### src/rtl/processor_display_select.sv
// rtl/processor_display_select.sv - display source selector with manual step, auto-rotate and freeze
module processor_display_select #(
  parameter int WIDTH         = 32,
  parameter int NUM_CH        = 4,
  parameter int ROTATE_CYCLES = 50_000_000,
  parameter int SYNC_STAGES   = 2
) (
  input  logic                        clk,
  input  logic                        rst_n,
  input  logic [NUM_CH*WIDTH-1:0]     ch_data,
  input  logic                        step_btn,
  input  logic                        auto_en,
  input  logic                        freeze,
  output logic [WIDTH-1:0]            seg_out,
  output logic [$clog2(NUM_CH)-1:0]   ch_idx,
  output logic                        upd
);

  localparam int IW = $clog2(NUM_CH);
  localparam int CW = (ROTATE_CYCLES > 2) ? $clog2(ROTATE_CYCLES) : 1;
  localparam logic [CW-1:0] CNT_LAST = CW'(ROTATE_CYCLES - 1);
  localparam logic [IW-1:0] IDX_LAST = IW'(NUM_CH - 1);

  logic [SYNC_STAGES-1:0] sync_q;
  logic [SYNC_STAGES-1:0] vld_q;
  logic                   btn_q;
  logic                   armed_q;
  logic [CW-1:0]          cnt_q;
  logic [IW-1:0]          shown_q;
  logic                   step;
  logic                   term;
  logic                   adv;
  logic [IW-1:0]          nxt_idx;
  logic [WIDTH-1:0]       ch_arr [NUM_CH];

  for (genvar k = 0; k < NUM_CH; k++) begin : g_unpack
    assign ch_arr[k] = ch_data[k*WIDTH +: WIDTH];
  end

  // vld_q marks when the chain holds real samples; arming needs a genuine low
  // level first, so a button held through reset release never produces a step.
  assign step    = armed_q & sync_q[SYNC_STAGES-1] & ~btn_q;
  assign term    = auto_en & (cnt_q == CNT_LAST);
  assign adv     = ~freeze & (step | term);
  assign nxt_idx = (ch_idx == IDX_LAST) ? '0 : ch_idx + 1'b1;

  always_ff @(posedge clk or negedge rst_n) begin
    if (!rst_n) begin
      sync_q  <= '0;
      vld_q   <= '0;
      btn_q   <= 1'b0;
      armed_q <= 1'b0;
    end else begin
      sync_q  <= {sync_q[SYNC_STAGES-2:0], step_btn};
      vld_q   <= {vld_q[SYNC_STAGES-2:0], 1'b1};
      btn_q   <= sync_q[SYNC_STAGES-1];
      armed_q <= armed_q | (vld_q[SYNC_STAGES-1] & ~sync_q[SYNC_STAGES-1]);
    end
  end

  always_ff @(posedge clk or negedge rst_n) begin
    if (!rst_n) begin
      cnt_q <= '0;
    end else if (!freeze) begin
      if (!auto_en || adv) begin
        cnt_q <= '0;
      end else begin
        cnt_q <= cnt_q + 1'b1;
      end
    end
  end

  // shown_q is the channel currently on seg_out; upd fires when that changes.
  always_ff @(posedge clk or negedge rst_n) begin
    if (!rst_n) begin
      ch_idx  <= '0;
      shown_q <= '0;
      seg_out <= '0;
      upd     <= 1'b0;
    end else if (freeze) begin
      upd <= 1'b0;
    end else begin
      seg_out <= ch_arr[ch_idx];
      shown_q <= ch_idx;
      upd     <= (ch_idx != shown_q);
      if (adv) begin
        ch_idx <= nxt_idx;
      end
    end
  end

endmodule
### config.mk
export PLATFORM = ihp-sg13g2
export DESIGN_NAME = processor_display_select
export DESIGN_NICKNAME = d
export VERILOG_FILES = /design/src/rtl/processor_display_select.sv
export SDC_FILE = /design/constraint.sdc
export NUM_CORES = 1
export LEC_CHECK = 0
export BUFFER_PORTS_ARGS = -buffer_cell sg13g2_buf_2
export CAP_MARGIN = 40
export CORE_MARGIN = 22
export CORE_UTILIZATION = 50
export CTS_CLUSTER_SIZE = 7
export DETAILED_ROUTE_END_ITERATION = 12
export MAX_ROUTING_LAYER = Metal4
export PLACE_DENSITY = 0.94
export SLEW_MARGIN = 10
export SYNTH_ARGS = -nofsm -noshare
export SYNTH_HDL_FRONTEND = slang
export SYNTH_SLANG_ARGS = --single-unit
### constraint.sdc
create_clock -name clk -period 1.38 [get_ports clk]
set_input_delay 0.207 -clock clk [delete_from_list [all_inputs] [get_ports clk]]
set_output_delay 0.207 -clock clk [all_outputs]
set_load 0.01 [all_outputs]
==> impl_metrics.env, run 1 <==
export IMPL_peak_per_stage_delay_on_the_critical_path_ns=0.23
export IMPL_yosys_top_cells_area="dfrbpq_1, mux4_1, mux2_1"
export IMPL_share_seq_of_total_power=0.510
export IMPL_crit_slowest_cell="nor4_2"
export IMPL_synth_cell_area_um2=6715
export IMPL_globalRouteOverflowTotal=0
export IMPL_worst_endpoint_arrival_ns=1.50
export IMPL_fin_crit_sh=0.9504
export IMPL_routed_via_density=6.125
export IMPL_number_of_fill_cells_in_the_layout=579
export IMPL_violations="fanout limit"
export IMPL_final_tns_setup_ns=0
export IMPL_route_detailed_wl_per_inst_um=32.28
export IMPL_setup_viol=0
export IMPL_syn_num_nets=420
export IMPL_routed_wl_um=16500
export IMPL_placedCellCount=479
export IMPL_ys_seq_area_frac=0.5034
export IMPL_total_switching_power_uw=1508
export IMPL_compound_gate_fraction_of_synth_area=0.01620
export IMPL_cellInternalPower_uw=5512
export IMPL_chipWidth_um=159.9
export IMPL_post_route_drc_count=0
export IMPL_initial_core_util=0.5119
export IMPL_result_of_the_run="finished with violations"
export IMPL_finalHoldViolations=0
export IMPL_synth_mux_area_frac=0.2707
export IMPL_dieArea_um2=25560
export IMPL_drive_above_1_share=0.3914
export IMPL_synth_ff_type="dfrbpq_1"
export IMPL_average_cell_area_after_synthesis_um2=23.40
export IMPL_io_pins=168
export IMPL_clock_skew_after_layout_ns=0.003044
export IMPL_synth_most_common_cell="dfrbpq_1"
export IMPL_worst_ep_required_time_ns=1.57
export IMPL_drc_marker_count_from_the_first_detailed_route_iteration=134
export IMPL_gp_congestion=0.7815
export IMPL_comb_power_share=0.286
export IMPL_grt_usage=0.1185
export IMPL_critPathMaxFanout=5
export IMPL_grt_max_degree=17
export IMPL_timing_critical_path_from_type="flop"
export IMPL_slew_headroom=0.8817
export IMPL_synth_largest_type_area_fraction=0.5034
export IMPL_core_region_area_um2=13120
export IMPL_post_route_util=0.6812
export IMPL_post_synth_and_or_nand_nor_area_fraction=0.1286
export IMPL_cp_capture_type="flop"
export IMPL_grt_first_pass_wirelength_um=24110
export IMPL_detail_route_antenna_nets=0
export IMPL_drtPass1Iterations=4
export IMPL_cts_buffers_inserted=17
export IMPL_max_cap_violations=0
export IMPL_post_dp_hpwl_um=13840
export IMPL_area_growth_pct=33.07
export IMPL_fin_nets=635
export IMPL_synth_top_cell_by_area="dfrbpq_1"
export IMPL_vdd_drop_max_mv=7.969
export IMPL_criticalPathCategory="flop to flop"
export IMPL_final_instance_count_excl_fill=511
export IMPL_synth_xor_area_share=0.04972
export IMPL_hold_path_class="input port to asynchronous set/reset pin"
export IMPL_max_freq_ghz=0.7624
export IMPL_cts_root_to_sink_buffers=2
export IMPL_die_h_um=159.9
export IMPL_fanout_violations=1
export IMPL_timing_critical_path_cells="nand4_1 -> buf_1 -> nor4_2 -> and4_1 -> a21oi_1 -> nor3_1"
export IMPL_synth_comb_area_leader="multiplexers"
export IMPL_clock_power_share=0.204
export IMPL_buffer_ports_inserted=167
export IMPL_ys_seq_elements=69
export IMPL_diodes=0
export IMPL_distinct_cell_type_count_of_the_synthesized_netlist=29
export IMPL_taps=0
export IMPL_power_static_leakage_uw=0.3321
export IMPL_route_vias_total=3130
export IMPL_postSynthCellCount=287
export IMPL_synth_common_cells="dfrbpq_1, mux2_1, mux4_1"
export IMPL_slew_violations=0
export IMPL_synth_yosys_warnings=1
export IMPL_worst_setup_hold_path_clk_slew_ns=0.03
export IMPL_ctsRootBufferMaster="buf_4"
export IMPL_htreeDepth=4
export IMPL_cts_sinks=69
export IMPL_max_slew_worst_pin_slew_ns=0.2966
export IMPL_placement_rows=30
export IMPL_powerDensity_nw_per_um2=785.6
export IMPL_power_share_switching=0.2148
export IMPL_layout_min_cycle_time_ns=1.312
export IMPL_clk_latency_ns=0.33
export IMPL_clock_tree_from_tritoncts="done"
export IMPL_grt_pass1_vias=3224
export IMPL_grt_antenna_before_repair=0
## cell usage in the layout (no fill, tap or decap), types with 5 or more instances in the layout
cell type    n
buf_2      176
dfrbpq_1    69
mux2_1      33
buf_1       33
mux4_1      32
nor2_1      26
inv_1       19
buf_8       18
nand3_1     17
xor2_1      15
nand2_1     12
nand4_1     10
xnor2_1      8
and4_1       5
## cells by family (layout without fill, tap and decap cells)
kind of cell / count (synthesis) / in the layout
AND/OR/NAND/NOR: 92 / 92
flip-flops: 69 / 69
multiplexers: 65 / 65
buffers and inverters: 26 / 250
XOR/XNOR: 23 / 23
AO/OA/AOI/OAI: 11 / 11
other: 1 / 1
## per-layer routing
metal	wire length (µm)	global-route usage
Metal5	0	-
Metal4	482	0
Metal3	6592	0.1226
Metal2	9421	0.2317
## layout make-up
cell class	instances	area, µm²	share of cell area
Clock buffer	17	391.9	0.04386
Tie cell	1	7.258	0.0008122
Sequential cell	69	3380	0.3783
Timing Repair Buffer	214	1929	0.2158
Multi-Input combinational cell	191	3124	0.3496
Clock inverter	11	59.88	0.006701
Inverter	8	43.55	0.004873
## worst max-delay path: cells and delay by family, from the launching register on
family                 cells  cell delay [ns]
AOI/OAI and AO/OA          1             0.11
buffers and inverters      1             0.16
DFF                        1             0.22
and+or+nand+nor            4             0.69
## power by group through the flow
stage / clock network [µW] / logic, µW / registers [µW]
floorplan: 0 / 1170 / 3640
global placement: 0 / 1940 / 3590
detailed placement: 0 / 2010 / 3610
CTS: 1460 / 2020 / 3590
global route: 1530 / 2120 / 3620
finish: 1430 / 2010 / 3580
## final timing paths
path | startpoint | endpoint | slack [ns] | cells after the start
worst max-delay path | cnt_q[4]$_DFFE_PN0N_ | cnt_q[16]$_DFFE_PN0N_ | 0.07 | 6
worst min-delay path | rst_n | cnt_q[9]$_DFFE_PN0N_ | 0.13 | 1
worst max register to register | cnt_q[4]$_DFFE_PN0N_ | cnt_q[16]$_DFFE_PN0N_ | 0.07 | 6
worst min register to register | sync_q[0]$_DFF_PN0_ | sync_q[1]$_DFF_PN0_ | 0.19 | 0
max in group asynchronous | rst_n | seg_out[23]$_DFFE_PN0N_ | 0.80 | 3
min in group clk | auto_en | cnt_q[21]$_DFFE_PN0N_ | 0.19 | 4
## registers in the layout (all words and copies together), names as in the netlist
signal / count
armed_q: 1
btn_q: 1
ch_idx: 2
cnt_q: 26
seg_out: 32
shown_q: 2
sync_q: 2
upd: 1
vld_q: 2
## metrics by stage
stage	hold slack (ns)	power (µW)	instance area, µm²	setup WS, ns
final	0.1310	7020	8936	0.06840
after global routing	0.1180	7271	8936	-0.0002507
after CTS	0.1254	7060	8912	0.06489
after detailed placement	0.1855	5620	8444	0.09645
after global placement	0.1850	5531	8444	0.1619
after floorplan	0.1836	4808	6715	0.1436
## timing repair
action | 4_1_cts | 5_1_grt
gates resized for setup | 0 | 0
setup buffers | 0 | 3
hold buffers | 1 | 0
endpoints found under the hold margin | 1 | 0
setup endpoints to repair | 0 | 4
No activity file was read; power rests on OpenSTA's default activity.
==> run 2, diff against run 1 <==
Settings changed: MAX_ROUTING_LAYER Metal4 to unset.
==> run 2 against run 1 <==
Utilization shrank 0.11 points. Critical path type unchanged. Hold slack better by 0.0019 ns. Setup slack got worse by 0.00084 ns. The flow still finishes with violations (fanout limit).
==> impl_metrics.env, run 2 (synthesis results as in run 1) <==
export IMPL_layout_cells_most_common="buf_2"
export IMPL_final_instance_count_excl_fill=509
export IMPL_slew_violations=0
export IMPL_setup_viol=0
export IMPL_drive_above_1_share=0.3929
export IMPL_layout_min_cycle_time_ns=1.312
export IMPL_clock_tree_from_tritoncts="done"
export IMPL_max_slew_worst_pin_slew_ns=0.3003
export IMPL_cp_capture_type="flop"
export IMPL_largest_register="seg_out"
export IMPL_rsz0062_at_grt="true"
export IMPL_fin_nets=633
export IMPL_worst_ep_required_time_ns=1.57
export IMPL_hold_path_class="input port to asynchronous set/reset pin"
export IMPL_grt_first_pass_wirelength_um=24010
export IMPL_io_pins=168
export IMPL_post_route_util=0.6801
export IMPL_critPathMaxFanout=5
export IMPL_clk_latency_ns=0.33
export IMPL_result_of_the_run="finished with violations"
export IMPL_htreeDepth=4
export IMPL_vdd_drop_max_mv=7.949
export IMPL_route_detailed_wl_per_inst_um=32.16
export IMPL_initial_core_util=0.5119
export IMPL_crit_slowest_cell="and4_1"
export IMPL_detail_route_antenna_nets=0
export IMPL_worst_r2r_endpoint="cnt_q[16]$_DFFE_PN0N_"
export IMPL_globalRouteOverflowTotal=0
export IMPL_worst_setup_hold_path_clk_slew_ns=0.03
export IMPL_max_cap_violations=0
export IMPL_cts_buffers_inserted=17
export IMPL_cts_sinks=69
export IMPL_route_vias_total=3092
export IMPL_timing_critical_path_cells="nand3_1 -> buf_1 -> nor4_2 -> and4_1 -> a21oi_1 -> nor3_1"
export IMPL_dieArea_um2=25560
export IMPL_drtPass1Iterations=4
export IMPL_placement_rows=30
export IMPL_ctsRootBufferMaster="buf_4"
export IMPL_largestRegisters="seg_out (32), cnt_q (26)"
export IMPL_worst_endpoint_arrival_ns=1.50
export IMPL_fin_crit_sh=0.9510
export IMPL_power_static_leakage_uw=0.3319
export IMPL_routed_via_density=6.075
export IMPL_clock_skew_after_layout_ns=0.002927
export IMPL_grt_usage=0.08529
export IMPL_drc_marker_count_from_the_first_detailed_route_iteration=171
export IMPL_routed_wl_um=16370
export IMPL_max_freq_ghz=0.7619
export IMPL_cts_root_to_sink_buffers=2
export IMPL_timing_critical_path_from_type="flop"
export IMPL_p_total_uw=7022
export IMPL_powerDensity_nw_per_um2=787.1
export IMPL_slew_headroom=0.8802
export IMPL_diodes=0
export IMPL_crit_family="simple AND/OR/NAND/NOR gates"
export IMPL_area_growth_pct=32.86
export IMPL_ff2ff_path_depth=6
export IMPL_criticalPathCategory="flop to flop"
export IMPL_critical_path_reg2reg_startpoint="cnt_q[0]$_DFFE_PN0N_"
export IMPL_gp_congestion=0.6197
export IMPL_grt_pass1_vias=3214
export IMPL_core_region_area_um2=13120
export IMPL_finalHoldViolations=0
export IMPL_grt_antenna_before_repair=0
export IMPL_placedCellCount=479
export IMPL_taps=0
export IMPL_buffer_ports_inserted=167
export IMPL_die_h_um=159.9
export IMPL_ff2ff_setup_slack_ns=0.07
export IMPL_post_dp_hpwl_um=13840
export IMPL_chipWidth_um=159.9
export IMPL_post_route_drc_count=0
export IMPL_largest_register_ffs=32
export IMPL_timing_critical_path_buf_inv=1
export IMPL_grt_max_degree=17
export IMPL_fanout_violations=1
export IMPL_critPathLaunch="cnt_q[0]$_DFFE_PN0N_"
export IMPL_violations="fanout limit"
export IMPL_peak_per_stage_delay_on_the_critical_path_ns=0.22
export IMPL_layout_common_cells="buf_2, dfrbpq_1, mux2_1"
## run 2: what timing repair did
item,4_1_cts,5_1_grt
hold buffers,1,0
gates resized for setup,0,1
setup buffers,0,1
hold endpoints to repair,1,0
setup endpoints to repair,0,4
## run 2: final cells by class
cell class / instances / area, µm²
fill: 584 / 4197
sequential: 69 / 3380
multi-input combinational: 191 / 3124
timing repair buffer: 212 / 1914
clock buffer: 17 / 391.9
clock inverter: 11 / 59.88
inverter: 8 / 43.55
tie: 1 / 7.258
## run 2: worst max-delay path by stage
stage	to	depth (start not counted)
after floorplan	seg_out[10]$_DFFE_PN0N_	4
after CTS	cnt_q[16]$_DFFE_PN0N_	6
after global routing	cnt_q[18]$_DFFE_PN0N_	6
final	cnt_q[16]$_DFFE_PN0N_	6
after detailed placement	cnt_q[18]$_DFFE_PN0N_	6
after global placement	cnt_q[18]$_DFFE_PN0N_	6
## run 2: power by group
| part | total (µW) | internal [µW] | switching (µW) |
|---|---|---|---|
| clock | 1430 | 895 | 537 |
| sequential | 3580 | 3380 | 204 |
| combinational | 2010 | 1240 | 769 |
| total | 7020 | 5510 | 1510 |
## run 2: metal layers
| layer | vias to the layer above | GRT usage | wire length [µm] |
|---|---|---|---|
| Metal1 | 1591 | - | - |
| Metal5 | - | 0 | 4 |
| Metal3 | 71 | 0.1229 | 6594 |
| Metal4 | 2 | 0 | 404 |
| Metal2 | 1428 | 0.2315 | 9367 |
## run 2: stage by stage
| stage | setup TNS, ns | setup WS (ns) | hold slack, ns | instance area [µm²] |
|---|---|---|---|---|
| 2_1_floorplan | 0 | 0.1436 | 0.1836 | 6715 |
| 3_3_place_gp | 0 | 0.1619 | 0.1850 | 8444 |
| 3_5_place_dp | 0 | 0.09645 | 0.1855 | 8444 |
| 4_1_cts | 0 | 0.06489 | 0.1254 | 8912 |
| 5_1_grt | -0.006698 | -0.006698 | 0.1195 | 8921 |
| 6_report | 0 | 0.06756 | 0.1329 | 8921 |
==> run 3, diff against run 2 <==
Settings changed: ABC_CLOCK_PERIOD_IN_PS set to 1600, CELL_PAD_IN_SITES_DETAIL_PLACEMENT set to 0, CELL_PAD_IN_SITES_GLOBAL_PLACEMENT set to 2, CORE_UTILIZATION 50 to 36, PLACE_DENSITY 0.94 to 0.95.
Clock period 1.38 ns to 1.6 ns, I/O delays scaled along.
==> run 3 against run 2 <==
The run still ends with fanout limit unresolved. Sequential share of layout area rose by 0.27 points. Clock skew rose by 0.0050 ns. Die area increased by 28%. Via count fell by 4.2%. Clock power decreased by 13%. Critical path depth did not move. Non-clock buffer count down 3. Global-route usage shrank 2.0 points. Maximum frequency decreased by 5.1%. Utilization decreased by 19 points. Largest cell class unchanged.
==> impl_metrics.env, run 3 (synthesis results as in run 1) <==
export IMPL_result_of_the_run="finished with violations"
export IMPL_violations="fanout limit"
export IMPL_largest_register="seg_out"
export IMPL_cts_root_to_sink_buffers=2
export IMPL_dieArea_um2=32610
export IMPL_ctsRootBufferMaster="buf_4"
export IMPL_final_tns_setup_ns=0
export IMPL_drc_marker_count_from_the_first_detailed_route_iteration=105
export IMPL_peak_per_stage_delay_on_the_critical_path_ns=0.25
export IMPL_core_region_area_um2=18040
export IMPL_worst_r2r_endpoint="cnt_q[2]$_DFFE_PN0N_"
export IMPL_drtPass1Iterations=4
export IMPL_placement_rows=35
export IMPL_layout_min_cycle_time_ns=1.383
export IMPL_final_instance_count_excl_fill=506
export IMPL_vdd_drop_max_mv=8.293
export IMPL_cts_buffers_inserted=17
export IMPL_clock_tree_from_tritoncts="done"
export IMPL_io_pins=168
export IMPL_cp_capture_type="flop"
export IMPL_buffer_ports_inserted=167
export IMPL_worst_endpoint_arrival_ns=1.59
export IMPL_route_detailed_wl_per_inst_um=31.12
export IMPL_rsz0062_at_grt="false"
export IMPL_critPathMaxFanout=8
export IMPL_grt_pass1_vias=3266
export IMPL_largestRegisters="seg_out (32), cnt_q (26)"
export IMPL_crit_slowest_cell="nand4_1"
export IMPL_crit_path_frequent_cell="nand4_1"
export IMPL_crit_family="simple AND/OR/NAND/NOR gates"
export IMPL_worst_setup_hold_path_clk_slew_ns=0.03
export IMPL_fin_crit_sh=0.8644
export IMPL_placedCellCount=473
export IMPL_critical_path_reg2reg_startpoint="cnt_q[12]$_DFFE_PN0N_"
export IMPL_setup_viol=0
export IMPL_largest_register_ffs=32
export IMPL_grt_usage=0.06556
export IMPL_initial_core_util=0.3723
export IMPL_routed_wl_um=15750
export IMPL_max_cap_violations=0
export IMPL_grt_max_degree=17
export IMPL_worst_ep_required_time_ns=1.81
export IMPL_layout_common_cells="buf_2, dfrbpq_1, mux2_1"
export IMPL_fanout_violations=1
export IMPL_max_slew_worst_pin_slew_ns=0.3723
export IMPL_slew_headroom=0.8515
export IMPL_clk_latency_ns=0.33
export IMPL_post_cts_resize_count=0
export IMPL_grt_first_pass_wirelength_um=23710
export IMPL_post_route_drc_count=0
export IMPL_routed_via_density=5.856
export IMPL_die_h_um=180.6
export IMPL_grt_antenna_before_repair=0
export IMPL_taps=0
export IMPL_post_dp_hpwl_um=13060
export IMPL_criticalPathCategory="flop to flop"
export IMPL_slew_violations=0
export IMPL_htreeDepth=4
export IMPL_layout_cells_most_common="buf_2"
export IMPL_timing_critical_path_from_type="flop"
export IMPL_finalHoldViolations=0
export IMPL_diodes=0
export IMPL_clock_skew_after_layout_ns=0.007896
export IMPL_detail_route_antenna_nets=0
export IMPL_globalRouteOverflowTotal=0
export IMPL_fin_nets=630
export IMPL_ff2ff_setup_slack_ns=0.22
export IMPL_cts_sinks=69
export IMPL_timing_critical_path_cells="nand4_1 -> nor2_2 -> nand4_1 -> a21oi_1 -> buf_1 -> nor2_1"
export IMPL_hold_path_class="input port to asynchronous set/reset pin"
export IMPL_route_vias_total=2963
export IMPL_powerDensity_nw_per_um2=679.7
export IMPL_drive_above_1_share=0.3874
export IMPL_power_static_leakage_uw=0.6339
export IMPL_ff2ff_path_depth=6
export IMPL_gp_congestion=0.6190
export IMPL_max_freq_ghz=0.7230
export IMPL_area_growth_pct=31.91
export IMPL_chipWidth_um=180.6
export IMPL_timing_critical_path_buf_inv=1
==> run 3: cell types whose count changed in the layout (fill, tap and decap cells not counted), sizes merged <==
| cell | before | now |
|---|---|---|
| buf | 228 | 225 |
==> run 3: worst max path at each step <==
stage	from	end	slack [ns]	cells past startpoint
after global routing	cnt_q[12]$_DFFE_PN0N_	cnt_q[5]$_DFFE_PN0N_	0.04	6
after detailed placement	cnt_q[3]$_DFFE_PN0N_	cnt_q[2]$_DFFE_PN0N_	0.16	6
after global placement	cnt_q[4]$_DFFE_PN0N_	cnt_q[16]$_DFFE_PN0N_	0.23	5
after floorplan	ch_idx[0]$_DFFE_PN0P_	seg_out[10]$_DFFE_PN0N_	0.36	4
after CTS	cnt_q[3]$_DFFE_PN0N_	cnt_q[2]$_DFFE_PN0N_	0.15	6
final	cnt_q[12]$_DFFE_PN0N_	cnt_q[2]$_DFFE_PN0N_	0.22	6
==> run 3: cell type report <==
class                   count  area (µm²)
clock buffers              17       391.9
clock inverters            11       59.88
fillers                  1023        9177
inverters                   8       43.55
multi-input cells         191        3124
flip-flops and latches     69        3380
tie cells                   1       7.258
repair buffers            209        1851
==> run 3: power by group <==
group | internal [µW] | switching, µW | total [µW]
sequential | 2910 | 181 | 3090
combinational | 1040 | 639 | 1680
clock | 773 | 474 | 1250
total | 4730 | 1290 | 6020
==> run 3: timing repair <==
action	CTS	global route
endpoints found under the hold margin	1	0
setup endpoints to repair	0	6
hold buffers	1	0
setup buffers	0	4
==> run 3: worst reg2reg max path, stage delays in order (launching register included) <==
cell and delay (ns):
dfrbpq_1 0.22, nand4_1 0.25, nor2_2 0.16, nand4_1 0.15, a21oi_1 0.20, buf_1 0.21
nor2_1 0.07
==> run 3: routing by layer <==
layer	up-vias	part of all wire	wire length, µm	global-route usage
Metal1	1585	-	-	-
Metal2	1344	0.56	8766	0.1686
Metal3	32	0.43	6794	0.1015
Metal4	2	0.011	171	0
Metal5	-	0.00083	13	0
==> run 3: through the flow <==
step | power (µW) | util | cell area (µm²) | hold slack, ns | setup WS [ns]
after floorplan | 4147 | - | 6715 | 0.1836 | 0.3636
after CTS | 6073 | 0.4890 | 8820 | 0.1621 | 0.1509
final | 6020 | 0.4911 | 8858 | 0.1629 | 0.2170
after global placement | 4791 | 0.4631 | 8352 | 0.1850 | 0.2319
after global routing | 6272 | 0.4911 | 8858 | 0.1443 | 0.04291
after detailed placement | 4809 | 0.4631 | 8352 | 0.1887 | 0.1623
